The PDK used here is IHP SG13G2 with a modified .lib file: the timing, capacitance and power values were changed, while the .lef, .gds and wire RC files are unchanged. All results below are for the modified .lib, and differ from what the original PDK gives.

## src/rtl/cpu_mem_pkg.sv

```systemverilog
// Shared types for the unified memory-port arbiter and its LL/SC reservation tracker.
package cpu_mem_pkg;

   typedef enum logic [1:0] {IDLE, BUS_IF, BUS_MEM, RESP} arb_state_t;
   typedef enum logic {REQ_IF, REQ_MEM} requester_t;

   localparam logic [3:0] WORD_MASK_ALL = 4'b1111;

endpackage

```

## src/rtl/llsc_resv.sv

```systemverilog
// Single LL/SC reservation register at word granularity with address compare.
module llsc_resv #(
   parameter int AW = 30
) (
   input  logic          clk,
   input  logic          rst,
   input  logic          set,
   input  logic          clear,
   input  logic          store_done,
   input  logic [AW-1:0] addr,
   output logic          resv_valid,
   output logic          addr_match
);

   logic [AW-1:0] resvAddr;

   assign addr_match = (addr == resvAddr);

   // Clear wins over set; a plain store only kills a reservation on its own word.
   always_ff @(posedge clk or posedge rst) begin
      if (rst) begin
         resv_valid <= 1'b0;
         resvAddr   <= '0;
      end else if (clear) begin
         resv_valid <= 1'b0;
      end else if (set) begin
         resv_valid <= 1'b1;
         resvAddr   <= addr;
      end else if (store_done && addr_match) begin
         resv_valid <= 1'b0;
      end
   end

endmodule

```

## src/rtl/mem_port_arbiter.sv

```systemverilog
// Arbitrates one single-ported memory bus between instruction fetch and data access,
// with starvation protection for fetch and LL/SC store-conditional resolution.
module mem_port_arbiter
   import cpu_mem_pkg::*;
#(
   parameter int STARVE_LIMIT = 4,
   parameter int ADDR_W       = 32
) (
   input  logic              clk,
   input  logic              rst,
   input  logic              if_req,
   input  logic [ADDR_W-1:0] if_addr,
   output logic              if_ready,
   output logic [31:0]       if_rdata,
   input  logic              mem_req,
   input  logic              mem_we,
   input  logic              mem_atomic,
   input  logic [3:0]        mem_mask,
   input  logic [ADDR_W-1:0] mem_addr,
   input  logic [31:0]       mem_wdata,
   output logic              mem_ready,
   output logic [31:0]       mem_rdata,
   output logic              mem_sc_ok,
   output logic              bus_valid,
   output logic              bus_we,
   output logic [3:0]        bus_mask,
   output logic [ADDR_W-1:0] bus_addr,
   output logic [31:0]       bus_wdata,
   input  logic              bus_ready,
   input  logic [31:0]       bus_rdata
);

   arb_state_t          state, nextState;
   requester_t          grantee;
   logic [3:0]          starveCnt;
   logic                curLl, curSc, scOkR;
   logic [31:0]         ifRdataR, memRdataR;
   logic                busWeR;
   logic [3:0]          busMaskR;
   logic [ADDR_W-1:0]   busAddrR;
   logic [31:0]         busWdataR;
   logic                scReq, forceIf, grantMem, grantIf, scFail, scPass;
   logic                resvValid, resvMatch, resvSet, resvClear, storeDone;
   logic [ADDR_W-3:0]   resvAddrIn;

   // The reservation is queried with the live request in IDLE, updated with the held bus address later.
   assign resvAddrIn = (state == IDLE) ? mem_addr[ADDR_W-1:2] : busAddrR[ADDR_W-1:2];

   always_comb begin
      scReq    = mem_req && mem_we && mem_atomic;
      forceIf  = if_req && (starveCnt == 4'(STARVE_LIMIT));
      grantMem = (state == IDLE) && mem_req && !forceIf;
      grantIf  = (state == IDLE) && if_req && !grantMem;
      scPass   = resvValid && resvMatch;
      scFail   = grantMem && scReq && !scPass;
   end

   always_comb begin
      resvSet   = (state == BUS_MEM) && bus_ready && curLl;
      storeDone = (state == BUS_MEM) && bus_ready && busWeR && !curSc;
      resvClear = grantMem && scReq;
   end

   llsc_resv #(.AW(ADDR_W-2)) u_resv (
      .clk        (clk),
      .rst        (rst),
      .set        (resvSet),
      .clear      (resvClear),
      .store_done (storeDone),
      .addr       (resvAddrIn),
      .resv_valid (resvValid),
      .addr_match (resvMatch)
   );

   always_ff @(posedge clk or posedge rst) begin
      if (rst) state <= IDLE;
      else     state <= nextState;
   end

   always_comb begin
      nextState = state;
      case (state)
         IDLE: begin
            if (grantMem)     nextState = scFail ? RESP : BUS_MEM;
            else if (grantIf) nextState = BUS_IF;
         end
         BUS_IF, BUS_MEM: if (bus_ready) nextState = RESP;
         RESP:            nextState = IDLE;
         default:         nextState = IDLE;
      endcase
   end

   // Grant capture: bus fields are frozen here and held until the response.
   always_ff @(posedge clk or posedge rst) begin
      if (rst) begin
         grantee   <= REQ_IF;
         starveCnt <= '0;
         curLl     <= 1'b0;
         curSc     <= 1'b0;
         scOkR     <= 1'b0;
         busWeR    <= 1'b0;
         busMaskR  <= '0;
         busAddrR  <= '0;
         busWdataR <= '0;
         ifRdataR  <= '0;
         memRdataR <= '0;
      end else begin
         if (grantMem) begin
            grantee   <= REQ_MEM;
            busWeR    <= mem_we;
            busMaskR  <= mem_mask;
            busAddrR  <= mem_addr;
            busWdataR <= mem_wdata;
            curLl     <= mem_atomic && !mem_we;
            curSc     <= scReq;
            scOkR     <= scReq && scPass;
            if (scFail) memRdataR <= '0;
            if (if_req) starveCnt <= (starveCnt == 4'hF) ? starveCnt : starveCnt + 4'd1;
         end else if (grantIf) begin
            grantee   <= REQ_IF;
            busWeR    <= 1'b0;
            busMaskR  <= WORD_MASK_ALL;
            busAddrR  <= if_addr;
            busWdataR <= '0;
            curLl     <= 1'b0;
            curSc     <= 1'b0;
            scOkR     <= 1'b0;
            starveCnt <= '0;
         end
         if (bus_ready && (state == BUS_IF))  ifRdataR  <= bus_rdata;
         if (bus_ready && (state == BUS_MEM)) memRdataR <= bus_rdata;
      end
   end

   assign bus_valid = (state == BUS_IF) || (state == BUS_MEM);
   assign bus_we    = busWeR;
   assign bus_mask  = busMaskR;
   assign bus_addr  = busAddrR;
   assign bus_wdata = busWdataR;
   assign if_ready  = (state == RESP) && (grantee == REQ_IF);
   assign mem_ready = (state == RESP) && (grantee == REQ_MEM);
   assign mem_sc_ok = mem_ready && scOkR;
   assign if_rdata  = ifRdataR;
   assign mem_rdata = memRdataR;

endmodule
```

## config.mk

```make
export PLATFORM = ihp-sg13g2
export DESIGN_NAME = mem_port_arbiter
export DESIGN_NICKNAME = d
export VERILOG_FILES = /design/src/rtl/cpu_mem_pkg.sv /design/src/rtl/llsc_resv.sv /design/src/rtl/mem_port_arbiter.sv
export SDC_FILE = /design/constraint.sdc
export NUM_CORES = 1
export LEC_CHECK = 0
export BUFFER_PORTS_ARGS = -buffer_cell sg13g2_buf_1
export CAP_MARGIN = 20
export CELL_PAD_IN_SITES_DETAIL_PLACEMENT = 1
export CELL_PAD_IN_SITES_GLOBAL_PLACEMENT = 2
export CORE_MARGIN = 22
export CORE_UTILIZATION = 32
export DETAILED_ROUTE_END_ITERATION = 8
export LIB_FILES = /design/modified/sg13g2_stdcell_typ_1p20V_25C.lib
export PLACE_DENSITY = 0.82
export SLEW_MARGIN = 20
export SYNTH_ARGS = -nofsm -noshare
export SYNTH_HDL_FRONTEND = slang
export SYNTH_SLANG_ARGS = --single-unit
```

## constraint.sdc

```tcl
create_clock -name clk -period 2.3 [get_ports clk]
set_input_delay 0.345 -clock clk [delete_from_list [all_inputs] [get_ports clk]]
set_output_delay 0.345 -clock clk [all_outputs]
set_load 0.005 [all_outputs]
```

## ihp-sg13g2_excerpts/config.mk

```make
# Some lines of ihp-sg13g2/config.mk
# A value set with ?= is a default, which the design's own settings replace.
export DONT_USE_CELLS += \
sg13g2_lgcp_1 \
sg13g2_sighold \
sg13g2_slgcp_1 \
sg13g2_dfrbp_2
export IO_PLACER_V ?= Metal2
export IO_PLACER_H ?= Metal3
export CORE_MARGIN ?= 17.5
export PLACE_DENSITY ?= 0.65
export MIN_ROUTING_LAYER    ?= Metal2
export MAX_ROUTING_LAYER    ?= Metal5
```

## ihp-sg13g2_excerpts/tech.lef

```lef
# Some lines of ihp-sg13g2/lef/sg13g2_tech.lef
LAYER Metal1
  TYPE ROUTING ;
  DIRECTION HORIZONTAL ;
  PITCH 0.42 ;
  WIDTH 0.16 ;
END Metal1
LAYER Metal2
  TYPE ROUTING ;
  DIRECTION VERTICAL ;
  PITCH 0.48 ;
  WIDTH 0.20 ;
END Metal2
LAYER Metal3
  TYPE ROUTING ;
  DIRECTION HORIZONTAL ;
  PITCH 0.42 ;
  WIDTH 0.20 ;
END Metal3
LAYER Metal4
  TYPE ROUTING ;
  DIRECTION VERTICAL ;
  PITCH 0.48 ;
  WIDTH 0.20 ;
END Metal4
LAYER Metal5
  TYPE ROUTING ;
  DIRECTION HORIZONTAL ;
  PITCH 0.42 ;
  WIDTH 0.20 ;
END Metal5
# Some lines of ihp-sg13g2/lef/sg13g2_stdcell.lef
SITE CoreSite
  CLASS CORE ;
  SIZE 0.48 BY 3.78 ;
END CoreSite
```

## ihp-sg13g2_excerpts/setRC.tcl

```tcl
# Some lines of ihp-sg13g2/setRC.tcl
# Resistance in kohm and capacitance in pF, per um of wire. Final timing uses extracted values instead.
set_layer_rc -layer Metal2 -resistance 2.53519E-03 -capacitance 1.69121E-04
set_layer_rc -layer Metal3 -resistance 1.54329E-03 -capacitance 1.82832E-04
set_layer_rc -layer Metal4 -resistance 6.31424E-04 -capacitance 1.66454E-04
set_layer_rc -layer Metal5 -resistance 6.84051E-04 -capacitance 8.57431E-05
set_wire_rc -signal -resistance 2.07259E-03 -capacitance 1.73072E-04
set_wire_rc -clock -resistance 2.48603E-03 -capacitance 1.44812E-04
```

## ihp-sg13g2_excerpts/modified/cells.lib

```liberty
/* Modified .lib (not the original IHP SG13G2 values) */
/* An excerpt, not the whole library; the values are the modified ones that the flow read. It holds,
   for a selection of cell families, the type with the most instances after synthesis. Some cells of
   the worst setup path after synthesis are included. Delay tables are given for some arcs of that
   path, cut to the rows and columns near its slews and loads. Where several tables fit an arc's
   edges, the slowest sets its delay; tables that set no delay on this path are left out. Further
   tables are examples, with their first few index points only. Everything else is left out. */
/* /design/modified/sg13g2_stdcell_typ_1p20V_25C.lib (modified) */
library (sg13g2_stdcell_typ_1p20V_25C) {
  delay_model : table_lookup;
  capacitive_load_unit (1,pf);
  leakage_power_unit : "1pW";
  time_unit : "1ns";
  voltage_unit : "1V";
  nom_voltage : 1.2;
  power_lut_template (POWER_7x7ds1) {
    variable_1 : input_transition_time;
    variable_2 : total_output_net_capacitance;
  }
  lu_table_template (TIMING_DELAY_7x7ds1) {
    variable_1 : input_net_transition;
    variable_2 : total_output_net_capacitance;
  }
  power_lut_template (passive_POWER_7x1ds1) {
    variable_1 : input_transition_time;
  }
  cell (sg13g2_a21oi_1) {
    area : 9.072;
    pin (Y) {
      direction : "output";
      function : "!((A1*A2)+B1)";
      max_capacitance : 0.3;
      timing () {
        related_pin : "B1";
        timing_sense : negative_unate;
        timing_type : combinational;
        when : "(A1 * !A2)";
        cell_fall (TIMING_DELAY_7x7ds1) {
          index_1 ("0.0186, 0.0966, 0.174");
          index_2 ("0.001, 0.0234, 0.039");
          values ( \
            "0.0220385, 0.0736096, 0.107989", \
            "0.043608, 0.119318, 0.156699", \
            "0.055086, 0.153469, 0.197294" \
          );
        }
      }
    }
    pin (A1) {
      direction : "input";
      capacitance : 0.00217002;
    }
    pin (A2) {
      direction : "input";
      capacitance : 0.00219563;
    }
    pin (B1) {
      direction : "input";
      capacitance : 0.00207237;
    }
  }
  cell (sg13g2_a22oi_1) {
    area : 10.8486;
    cell_leakage_power : 195.8;
    pin (Y) {
      direction : "output";
      function : "!((A1*A2)+(B1*B2))";
      max_capacitance : 0.3;
    }
    pin (A1) {
      direction : "input";
      capacitance : 0.0022346;
    }
    pin (A2) {
      direction : "input";
      capacitance : 0.0022289;
    }
    pin (B1) {
      direction : "input";
      capacitance : 0.00218727;
    }
    pin (B2) {
      direction : "input";
      capacitance : 0.00217108;
    }
  }
  cell (sg13g2_and4_1) {
    area : 14.5152;
    cell_leakage_power : 124.565;
    pin (X) {
      direction : "output";
      function : "(A*B*C*D)";
      max_capacitance : 0.3;
      timing () {
        related_pin : "C";
        timing_sense : positive_unate;
        timing_type : combinational;
        cell_rise (TIMING_DELAY_7x7ds1) {
          index_1 ("0.174, 0.3294");
          index_2 ("0.001, 0.0234");
          values ( \
            "0.161438, 0.235085", \
            "0.190992, 0.267387" \
          );
        }
      }
    }
    pin (A) {
      direction : "input";
      capacitance : 0.00187212;
    }
    pin (B) {
      direction : "input";
      capacitance : 0.00197167;
    }
    pin (C) {
      direction : "input";
      capacitance : 0.00196804;
    }
    pin (D) {
      direction : "input";
      capacitance : 0.00197433;
    }
  }
  cell (sg13g2_buf_1) {
    area : 7.2576;
    cell_leakage_power : 94.8726;
    pin (X) {
      direction : "output";
      function : "A";
      max_capacitance : 0.3;
    }
    pin (A) {
      direction : "input";
      capacitance : 0.00167491;
    }
  }
  cell (sg13g2_buf_16) {
    area : 45.36;
    pin (X) {
      direction : "output";
      function : "A";
      max_capacitance : 4.8;
      timing () {
        related_pin : "A";
        timing_sense : positive_unate;
        timing_type : combinational;
        cell_fall (TIMING_DELAY_7x7ds1) {
          index_1 ("0.0186, 0.0966");
          index_2 ("0.001, 0.3744, 0.624");
          values ( \
            "0.0612292, 0.125673, 0.160353", \
            "0.0971523, 0.162851, 0.197445" \
          );
        }
      }
    }
    pin (A) {
      direction : "input";
      capacitance : 0.0126169;
    }
  }
  cell (sg13g2_dfrbpq_1) {
    area : 48.9888;
    cell_leakage_power : 413.518;
    pin (Q) {
      direction : "output";
      function : "IQ";
      max_capacitance : 0.3;
      timing () {
        related_pin : "CLK";
        timing_sense : non_unate;
        timing_type : rising_edge;
        cell_fall (TIMING_DELAY_7x7ds1) {
          index_1 ("0.0186, 0.0966");
          index_2 ("0.001, 0.0234");
          values ( \
            "0.152742, 0.207027", \
            "0.189975, 0.244384" \
          );
        }
      }
    }
    pin (CLK) {
      direction : "input";
      capacitance : 0.00191108;
      internal_power () {
        rise_power (passive_POWER_7x1ds1) {
          index_1 ("0.0186, 0.0966, 0.174");
          values ( \
            "0.0118201, 0.0114067, 0.011435" \
          );
        }
      }
    }
    pin (D) {
      direction : "input";
      capacitance : 0.000979538;
    }
    pin (RESET_B) {
      direction : "input";
      capacitance : 0.0035098;
    }
    ff (IQ,IQN) {
      clear : "RESET_B'";
      clocked_on : "CLK";
      next_state : "D";
    }
  }
  cell (sg13g2_inv_1) {
    area : 5.4432;
    cell_leakage_power : 49.7725;
    pin (Y) {
      direction : "output";
      function : "!(A)";
      max_capacitance : 0.3;
      timing () {
        related_pin : "A";
        timing_sense : negative_unate;
        timing_type : combinational;
        cell_rise (TIMING_DELAY_7x7ds1) {
          index_1 ("0.0186, 0.0966");
          index_2 ("0.001, 0.0234, 0.039");
          values ( \
            "0.0164518, 0.0679175, 0.10251", \
            "0.0318667, 0.101903, 0.137874" \
          );
        }
      }
    }
    pin (A) {
      direction : "input";
      capacitance : 0.00260938;
    }
  }
  cell (sg13g2_mux2_1) {
    area : 18.144;
    cell_leakage_power : 234.022;
    pin (X) {
      direction : "output";
      function : "(!S*A0)+(S*A1)";
      max_capacitance : 0.3;
      timing () {
        related_pin : "A0";
        timing_sense : positive_unate;
        timing_type : combinational;
        cell_rise (TIMING_DELAY_7x7ds1) {
          index_1 ("0.0186, 0.0966, 0.174");
          index_2 ("0.001, 0.0234, 0.039");
          values ( \
            "0.0412141, 0.0780547, 0.101211", \
            "0.0597405, 0.0967547, 0.119962", \
            "0.0723476, 0.109828, 0.133109" \
          );
        }
      }
      internal_power () {
        related_pin : "S";
        rise_power (POWER_7x7ds1) {
          index_1 ("0.0186, 0.0966, 0.174");
          index_2 ("0.001, 0.0234, 0.039");
          values ( \
            "0.0145228, 0.0151318, 0.0151758", \
            "0.0143767, 0.0149548, 0.0150482", \
            "0.0143268, 0.0147916, 0.0148901" \
          );
        }
      }
    }
    pin (A0) {
      direction : "input";
      capacitance : 0.00247469;
    }
    pin (A1) {
      direction : "input";
      capacitance : 0.0025673;
    }
    pin (S) {
      direction : "input";
      capacitance : 0.00449478;
    }
  }
  cell (sg13g2_nand2_1) {
    area : 7.2576;
    cell_leakage_power : 77.1833;
    pin (Y) {
      direction : "output";
      function : "!(A*B)";
      max_capacitance : 0.3;
      timing () {
        related_pin : "A";
        timing_sense : negative_unate;
        timing_type : combinational;
        cell_rise (TIMING_DELAY_7x7ds1) {
          index_1 ("0.0186, 0.0966, 0.174");
          index_2 ("0.001, 0.0234");
          values ( \
            "0.0156754, 0.0599336", \
            "0.0301569, 0.089364", \
            "0.0373837, 0.112683" \
          );
        }
      }
    }
    pin (A) {
      direction : "input";
      capacitance : 0.0024819;
    }
    pin (B) {
      direction : "input";
      capacitance : 0.00256118;
    }
  }
  cell (sg13g2_nor2b_1) {
    area : 9.072;
    cell_leakage_power : 100.299;
    pin (Y) {
      direction : "output";
      function : "!(A+!B_N)";
      max_capacitance : 0.3;
    }
    pin (A) {
      direction : "input";
      capacitance : 0.00263113;
    }
    pin (B_N) {
      direction : "input";
      capacitance : 0.00203934;
    }
  }
  cell (sg13g2_nor4_1) {
    area : 10.8864;
    pin (Y) {
      direction : "output";
      function : "!(A+B+C+D)";
      max_capacitance : 0.3;
      timing () {
        related_pin : "A";
        timing_sense : negative_unate;
        timing_type : combinational;
        cell_rise (TIMING_DELAY_7x7ds1) {
          index_1 ("0.0186, 0.0966");
          index_2 ("0.001, 0.0234");
          values ( \
            "0.0741568, 0.244865", \
            "0.090343, 0.261551" \
          );
        }
      }
    }
    pin (A) {
      direction : "input";
      capacitance : 0.00268807;
    }
    pin (B) {
      direction : "input";
      capacitance : 0.0027027;
    }
    pin (C) {
      direction : "input";
      capacitance : 0.0026751;
    }
    pin (D) {
      direction : "input";
      capacitance : 0.00254933;
    }
  }
  cell (sg13g2_o21ai_1) {
    area : 9.072;
    cell_leakage_power : 112.71;
    pin (Y) {
      direction : "output";
      function : "!((A1+A2)*B1)";
      max_capacitance : 0.3;
      timing () {
        related_pin : "A1";
        timing_sense : negative_unate;
        timing_type : combinational;
        cell_rise (TIMING_DELAY_7x7ds1) {
          index_1 ("0.0186, 0.0966");
          index_2 ("0.001, 0.0234, 0.039");
          values ( \
            "0.0387681, 0.129704, 0.191971", \
            "0.055302, 0.148499, 0.21093" \
          );
        }
      }
      internal_power () {
        related_pin : "B1";
        rise_power (POWER_7x7ds1) {
          index_1 ("0.0186, 0.0966");
          index_2 ("0.001, 0.0234, 0.039");
          values ( \
            "0.00198506, 0.00258703, 0.00257809", \
            "0.00180529, 0.00231037, 0.00235605" \
          );
        }
      }
    }
    pin (A1) {
      direction : "input";
      capacitance : 0.00266352;
    }
    pin (A2) {
      direction : "input";
      capacitance : 0.00263907;
    }
    pin (B1) {
      direction : "input";
      capacitance : 0.00253561;
    }
  }
  cell (sg13g2_or2_1) {
    area : 9.072;
    pin (X) {
      direction : "output";
      function : "(A+B)";
      max_capacitance : 0.3;
      timing () {
        related_pin : "A";
        timing_sense : positive_unate;
        timing_type : combinational;
        cell_fall (TIMING_DELAY_7x7ds1) {
          index_1 ("0.0186, 0.0966");
          index_2 ("0.001, 0.0234, 0.039");
          values ( \
            "0.0760372, 0.129048, 0.158591", \
            "0.100112, 0.153798, 0.183367" \
          );
        }
      }
    }
    pin (A) {
      direction : "input";
      capacitance : 0.00229594;
    }
    pin (B) {
      direction : "input";
      capacitance : 0.00213632;
    }
  }
  cell (sg13g2_or4_1) {
    area : 14.5152;
    cell_leakage_power : 162.583;
    pin (X) {
      direction : "output";
      function : "(A+B+C+D)";
      max_capacitance : 0.3;
    }
    pin (A) {
      direction : "input";
      capacitance : 0.0024067;
    }
    pin (B) {
      direction : "input";
      capacitance : 0.00232235;
    }
    pin (C) {
      direction : "input";
      capacitance : 0.00229188;
    }
    pin (D) {
      direction : "input";
      capacitance : 0.00221553;
    }
  }
  cell (sg13g2_xor2_1) {
    area : 14.5152;
    cell_leakage_power : 133.068;
    pin (X) {
      direction : "output";
      function : "(A^B)";
      max_capacitance : 0.3;
      timing () {
        related_pin : "A";
        timing_sense : non_unate;
        timing_type : combinational;
        cell_rise (TIMING_DELAY_7x7ds1) {
          index_1 ("0.0186, 0.0966");
          index_2 ("0.001, 0.0234");
          values ( \
            "0.0516791, 0.167787", \
            "0.0768588, 0.196915" \
          );
        }
      }
    }
    pin (A) {
      direction : "input";
      capacitance : 0.00568782;
    }
    pin (B) {
      direction : "input";
      capacitance : 0.00508425;
    }
  }
}
```

The following results are with the modified .lib, not the original.
* Cells and area after synthesis, for the excerpt's cell types
Cells by type:
- dfrbpq_1 | count 174, area 8524.1 um^2
- mux2_1 | count 129, area 2340.6 um^2
- nand2_1 | count 71, area 515.3 um^2
- o21ai_1 | count 68, area 616.9 um^2
- inv_1 | count 68, area 370.1 um^2
- a22oi_1 | count 45, area 488.2 um^2
- nor2b_1 | count 45, area 408.2 um^2
- a21oi_1 | count 43, area 390.1 um^2
- buf_1 | count 43, area 312.1 um^2
- xor2_1 | count 18, area 261.3 um^2
- nor4_1 | count 9, area 98.0 um^2
- and4_1 | count 4, area 58.1 um^2
- buf_16 | count 3, area 136.1 um^2
- or4_1 | count 2, area 29.0 um^2
- or2_1 | count 1, area 9.1 um^2
- other types (18) | count 133, area 1449.7 um^2
- all cells | count 856, area 16006.8 um^2

* Worst setup path after synthesis, arc by arc
Ideal clock, no wire load.
Start of the path: path type reg2reg, clock arrival at the launching flip-flop 0.0000 ns
Arc by arc:
- dfrbpq_1 | pins CLK to Q, edge in and out rise to fall, slew at the input 0.0000 ns, load capacitance 0.0124 pF, cell delay 0.1715 ns, output arrival 0.1715 ns
- buf_16 | pins A to X, edge in and out fall to fall, slew at the input 0.0467 ns, load capacitance 0.0307 pF, cell delay 0.0793 ns, output arrival 0.2508 ns
- or2_1 | pins A to X, edge in and out fall to fall, slew at the input 0.0220 ns, load capacitance 0.0062 pF, cell delay 0.0895 ns, output arrival 0.3403 ns
- buf_8 | pins A to X, edge in and out fall to fall, slew at the input 0.0308 ns, load capacitance 0.0328 pF, cell delay 0.0777 ns, output arrival 0.4180 ns
- buf_8 | pins A to X, edge in and out fall to fall, slew at the input 0.0273 ns, load capacitance 0.0240 pF, cell delay 0.0730 ns, output arrival 0.4910 ns
- nor4_1 | pins A to Y, edge in and out fall to rise, slew at the input 0.0241 ns, load capacitance 0.0021 pF, cell delay 0.0839 ns, output arrival 0.5749 ns
- a21oi_1 | pins B1 to Y, edge in and out rise to fall, slew at the input 0.0643 ns, load capacitance 0.0074 pF, cell delay 0.0536 ns, output arrival 0.6285 ns
- nor4_2 | pins B to Y, edge in and out fall to rise, slew at the input 0.0661 ns, load capacitance 0.0267 pF, cell delay 0.1770 ns, output arrival 0.8055 ns
- and4_1 | pins C to X, edge in and out rise to rise, slew at the input 0.1816 ns, load capacitance 0.0022 pF, cell delay 0.1669 ns, output arrival 0.9724 ns
- a221oi_1 | pins B2 to Y, edge in and out rise to fall, slew at the input 0.0330 ns, load capacitance 0.0010 pF, cell delay 0.0548 ns, output arrival 1.0272 ns
End of the path: arrival time 1.0272 ns, required time 2.1669 ns, setup slack 1.1397 ns

The following results are with the modified .lib, not the original.
==> key figures <==
Setup path
  • Critical Path End Type: register
  • Worst Path Arrival: 1.93 ns
  • Req. time, crit path: 2.49 ns
  • FF-to-FF Start: state[1]
  • R2r setup slk: 0.56 ns
  • Worst setup path class: reg -> reg
  • Worst setup path start: state[1]
  • Worst setup SP type: register
  • Crit path max fanout: 8

Routing
  • DR pass1 iterations: 4
  • Routed Wire Length: 40600 um
  • Vias/cell: 5.94
  • Drt drc: 0
  • Vias after detailed routing: 7371
  • Wire per inst: 32.8 um
  • Antenna viol nets, final: 0
  • Initial DRC Count: 227

Placement
  • Post-DP HPWL: 33600 um
  • Post-DP Area: 18100 um^2
  • Port Buf Inserts: 275
  • Gpl congestion: 0.616

Global routing
  • Vias in the first global route: 8181
  • First-pass GRT wire length: 61400 um
  • GRT Util Overall: 0.0745
  • Largest net degree at the start of global routing: 17
  • Total gr overflow: 0
  • Initial antenna violation count: 0

Die
  • Ports: 276
  • N_taps: 0
  • Width of the die: 268 um
  • Die H: 268 um
  • Row Count: 58
  • Core area: 48900 um^2
  • Starting density of the core: 0.327
  • Die Area: 71600 um^2

Logic synthesis
  • Syn_nets: 995
  • Mean post-synth cell area: 18.7 um^2
  • Synth Cell Area: 16000 um^2
  • Flops & latches, synth: 174
  • Yosys cell types: 33
  • Most used DFF post-synth: dfrbpq_1
  • Yosys warns: 1
  • Post-synthesis cell count: 856
  • Sequential area share after synthesis: 0.533

Power
  • Sw Pwr: 3.31 mW
  • Internal Power: 10.9 mW
  • Clock share of power: 0.192
  • Sw Ratio: 0.233
  • Leakage: 1300 nW
  • Peak supply drop: 5620 uV
  • Pwr Density: 719 nW/um^2
  • Power share of the sequential group: 0.501
  • Comb pwr share: 0.307

CTS
  • Total CTS buffers: 49
  • # hold bufs at CTS: 0
  • Clk sink count: 174
  • Clock transition at the registers of the reported paths: 0.02 ns
  • Post-CTS Setup Repair Bufs: 0
  • Clock H-tree levels: 5
  • Worst-Skew Late Latency: 0.32 ns
  • CTS resizes: 0
  • Max clock buf depth: 3
  • Root Buffer: buf_8
  • CTS tree: done

Finish
  • Most common cell after layout, fill and taps aside: buf_1
  • Most frequent cells in the layout: buf_1, dfrbpq_1, mux2_1
  • ANT cells: 0
  • Nets@finish: 1367
  • Area Growth Syn to Fin: 23.3%
  • Final Cell Area: 19700 um^2
  • Share of layout cells above drive strength 1: 0.0581

Job
  • Max Cap Violations: 0

Hold path
  • HP Start: mem_mask[0]
  • Hold crit path type: in -> reg

STA
  • Fmax: 0.575 GHz
  • Setup violators final: 0
  • Slew margin rel.: 0.782
  • Final Skew: 0.00670 ns
  • Final Max Tran Viols: 0
  • Actual slew at the worst max-slew pin: 0.547 ns
  • Hold Vio Cnt, Final: 0
  • Part of the cycle the worst path needs: 0.756
  • Min Tclk post-route: 1.74 ns
  • Setup_tns: 0 ns
  • RSZ-0062 raised after global routing: no
  • Max-fanout violation count: 1

Outcome
  • Outcome: finished, violations left
  • Failing checks: fanout limit
-- worst max-delay path: stages, from the launching register on --
cell and delay (ns):
dfrbpq_1 0.20, nor2_2 0.12, buf_2 0.18, buf_1 0.20, mux2_1 0.12, xor2_1 0.10
nor4_2 0.14, buf_1 0.18, buf_1 0.19, nand4_1 0.11, o21ai_1 0.06
-- cells in the mapped netlist, types with 17 or more instances --
master	n	area (um^2)
dfrbpq_1	174	8520
xor2_1	18	261
o21ai_1	68	617
buf_2	17	154
buf_1	43	312
nand4_1	37	403
mux2_1	129	2340
inv_1	68	370
a22oi_1	45	488
a21oi_1	43	390
nor2_1	19	138
nor2b_1	45	408
nand2_1	71	515
-- power groups by stage --
stage          sequential [mW]  combinational, mW  clock, mW
6_report                  7.11               4.36       2.72
4_1_cts                   7.13               4.45       2.77
2_1_floorplan             7.01               3.13          0
5_1_grt                   7.26               4.84       2.92
3_3_place_gp              7.11               4.34          0
3_5_place_dp              7.16               4.42          0
-- final timing paths --
check | end | cells past startpoint
worst max-delay path | mem_rdata[8] | 10
worst min-delay path | bus_mask[0] | 3
worst max register to register | mem_rdata[8] | 10
worst min register to register | scOkR | 2
max in group asynchronous | bus_wdata[5] | 6
min in group asynchronous | if_rdata[30] | 3
-- registers in the layout, indices dropped and copies added (netlist names) --
| name | cells |
|---|---|
| state | 2 |
| grantee | 1 |
| mem_rdata | 32 |
| starveCnt | 4 |
| if_rdata | 32 |
| bus_wdata | 32 |
| curLl | 1 |
| u_resv.resv_valid | 1 |
| bus_addr | 32 |
| bus_mask | 4 |
| bus_we | 1 |
| scOkR | 1 |
| curSc | 1 |
| u_resv.resvAddr | 30 |
-- kinds of logic after synthesis --
group,Yosys count,synth area share
AND/OR/NAND/NOR,229,0.131
multiplexers,129,0.146
flip-flops,174,0.533
XOR/XNOR,21,0.0190
AO/OA/AOI/OAI,165,0.101
buffers and inverters,138,0.0699
-- per-stage QoR --
stage                     power [mW]  cells  setup slack (ns)  utilization  hold WS, ns
final                           14.2   1240             0.561        0.403        0.168
after global routing            15.0   1240             0.369        0.403        0.137
after CTS                       14.4   1240             0.538        0.403        0.145
after detailed placement        11.6   1177             0.548        0.370        0.243
after global placement          11.5   1177             0.636        0.370        0.240
after floorplan                 10.1    856            0.0986            -        0.225
-- layout make-up --
class                      count  area [um^2]
multi-input combinational    544         6360
fill                        3389        29200
clock buffer                  63         1630
sequential                   174         8520
timing repair buffer         391         2840
inverter                      68          370
-- routing by layer --
metal,part of all wire,GRT usage,routed length [um]
Metal2,0.48,0.167,19400
Metal3,0.51,0.133,20500
Metal4,0.016,0.00138,634
Metal5,0,0,0
(Power assumes the default switching activity.)
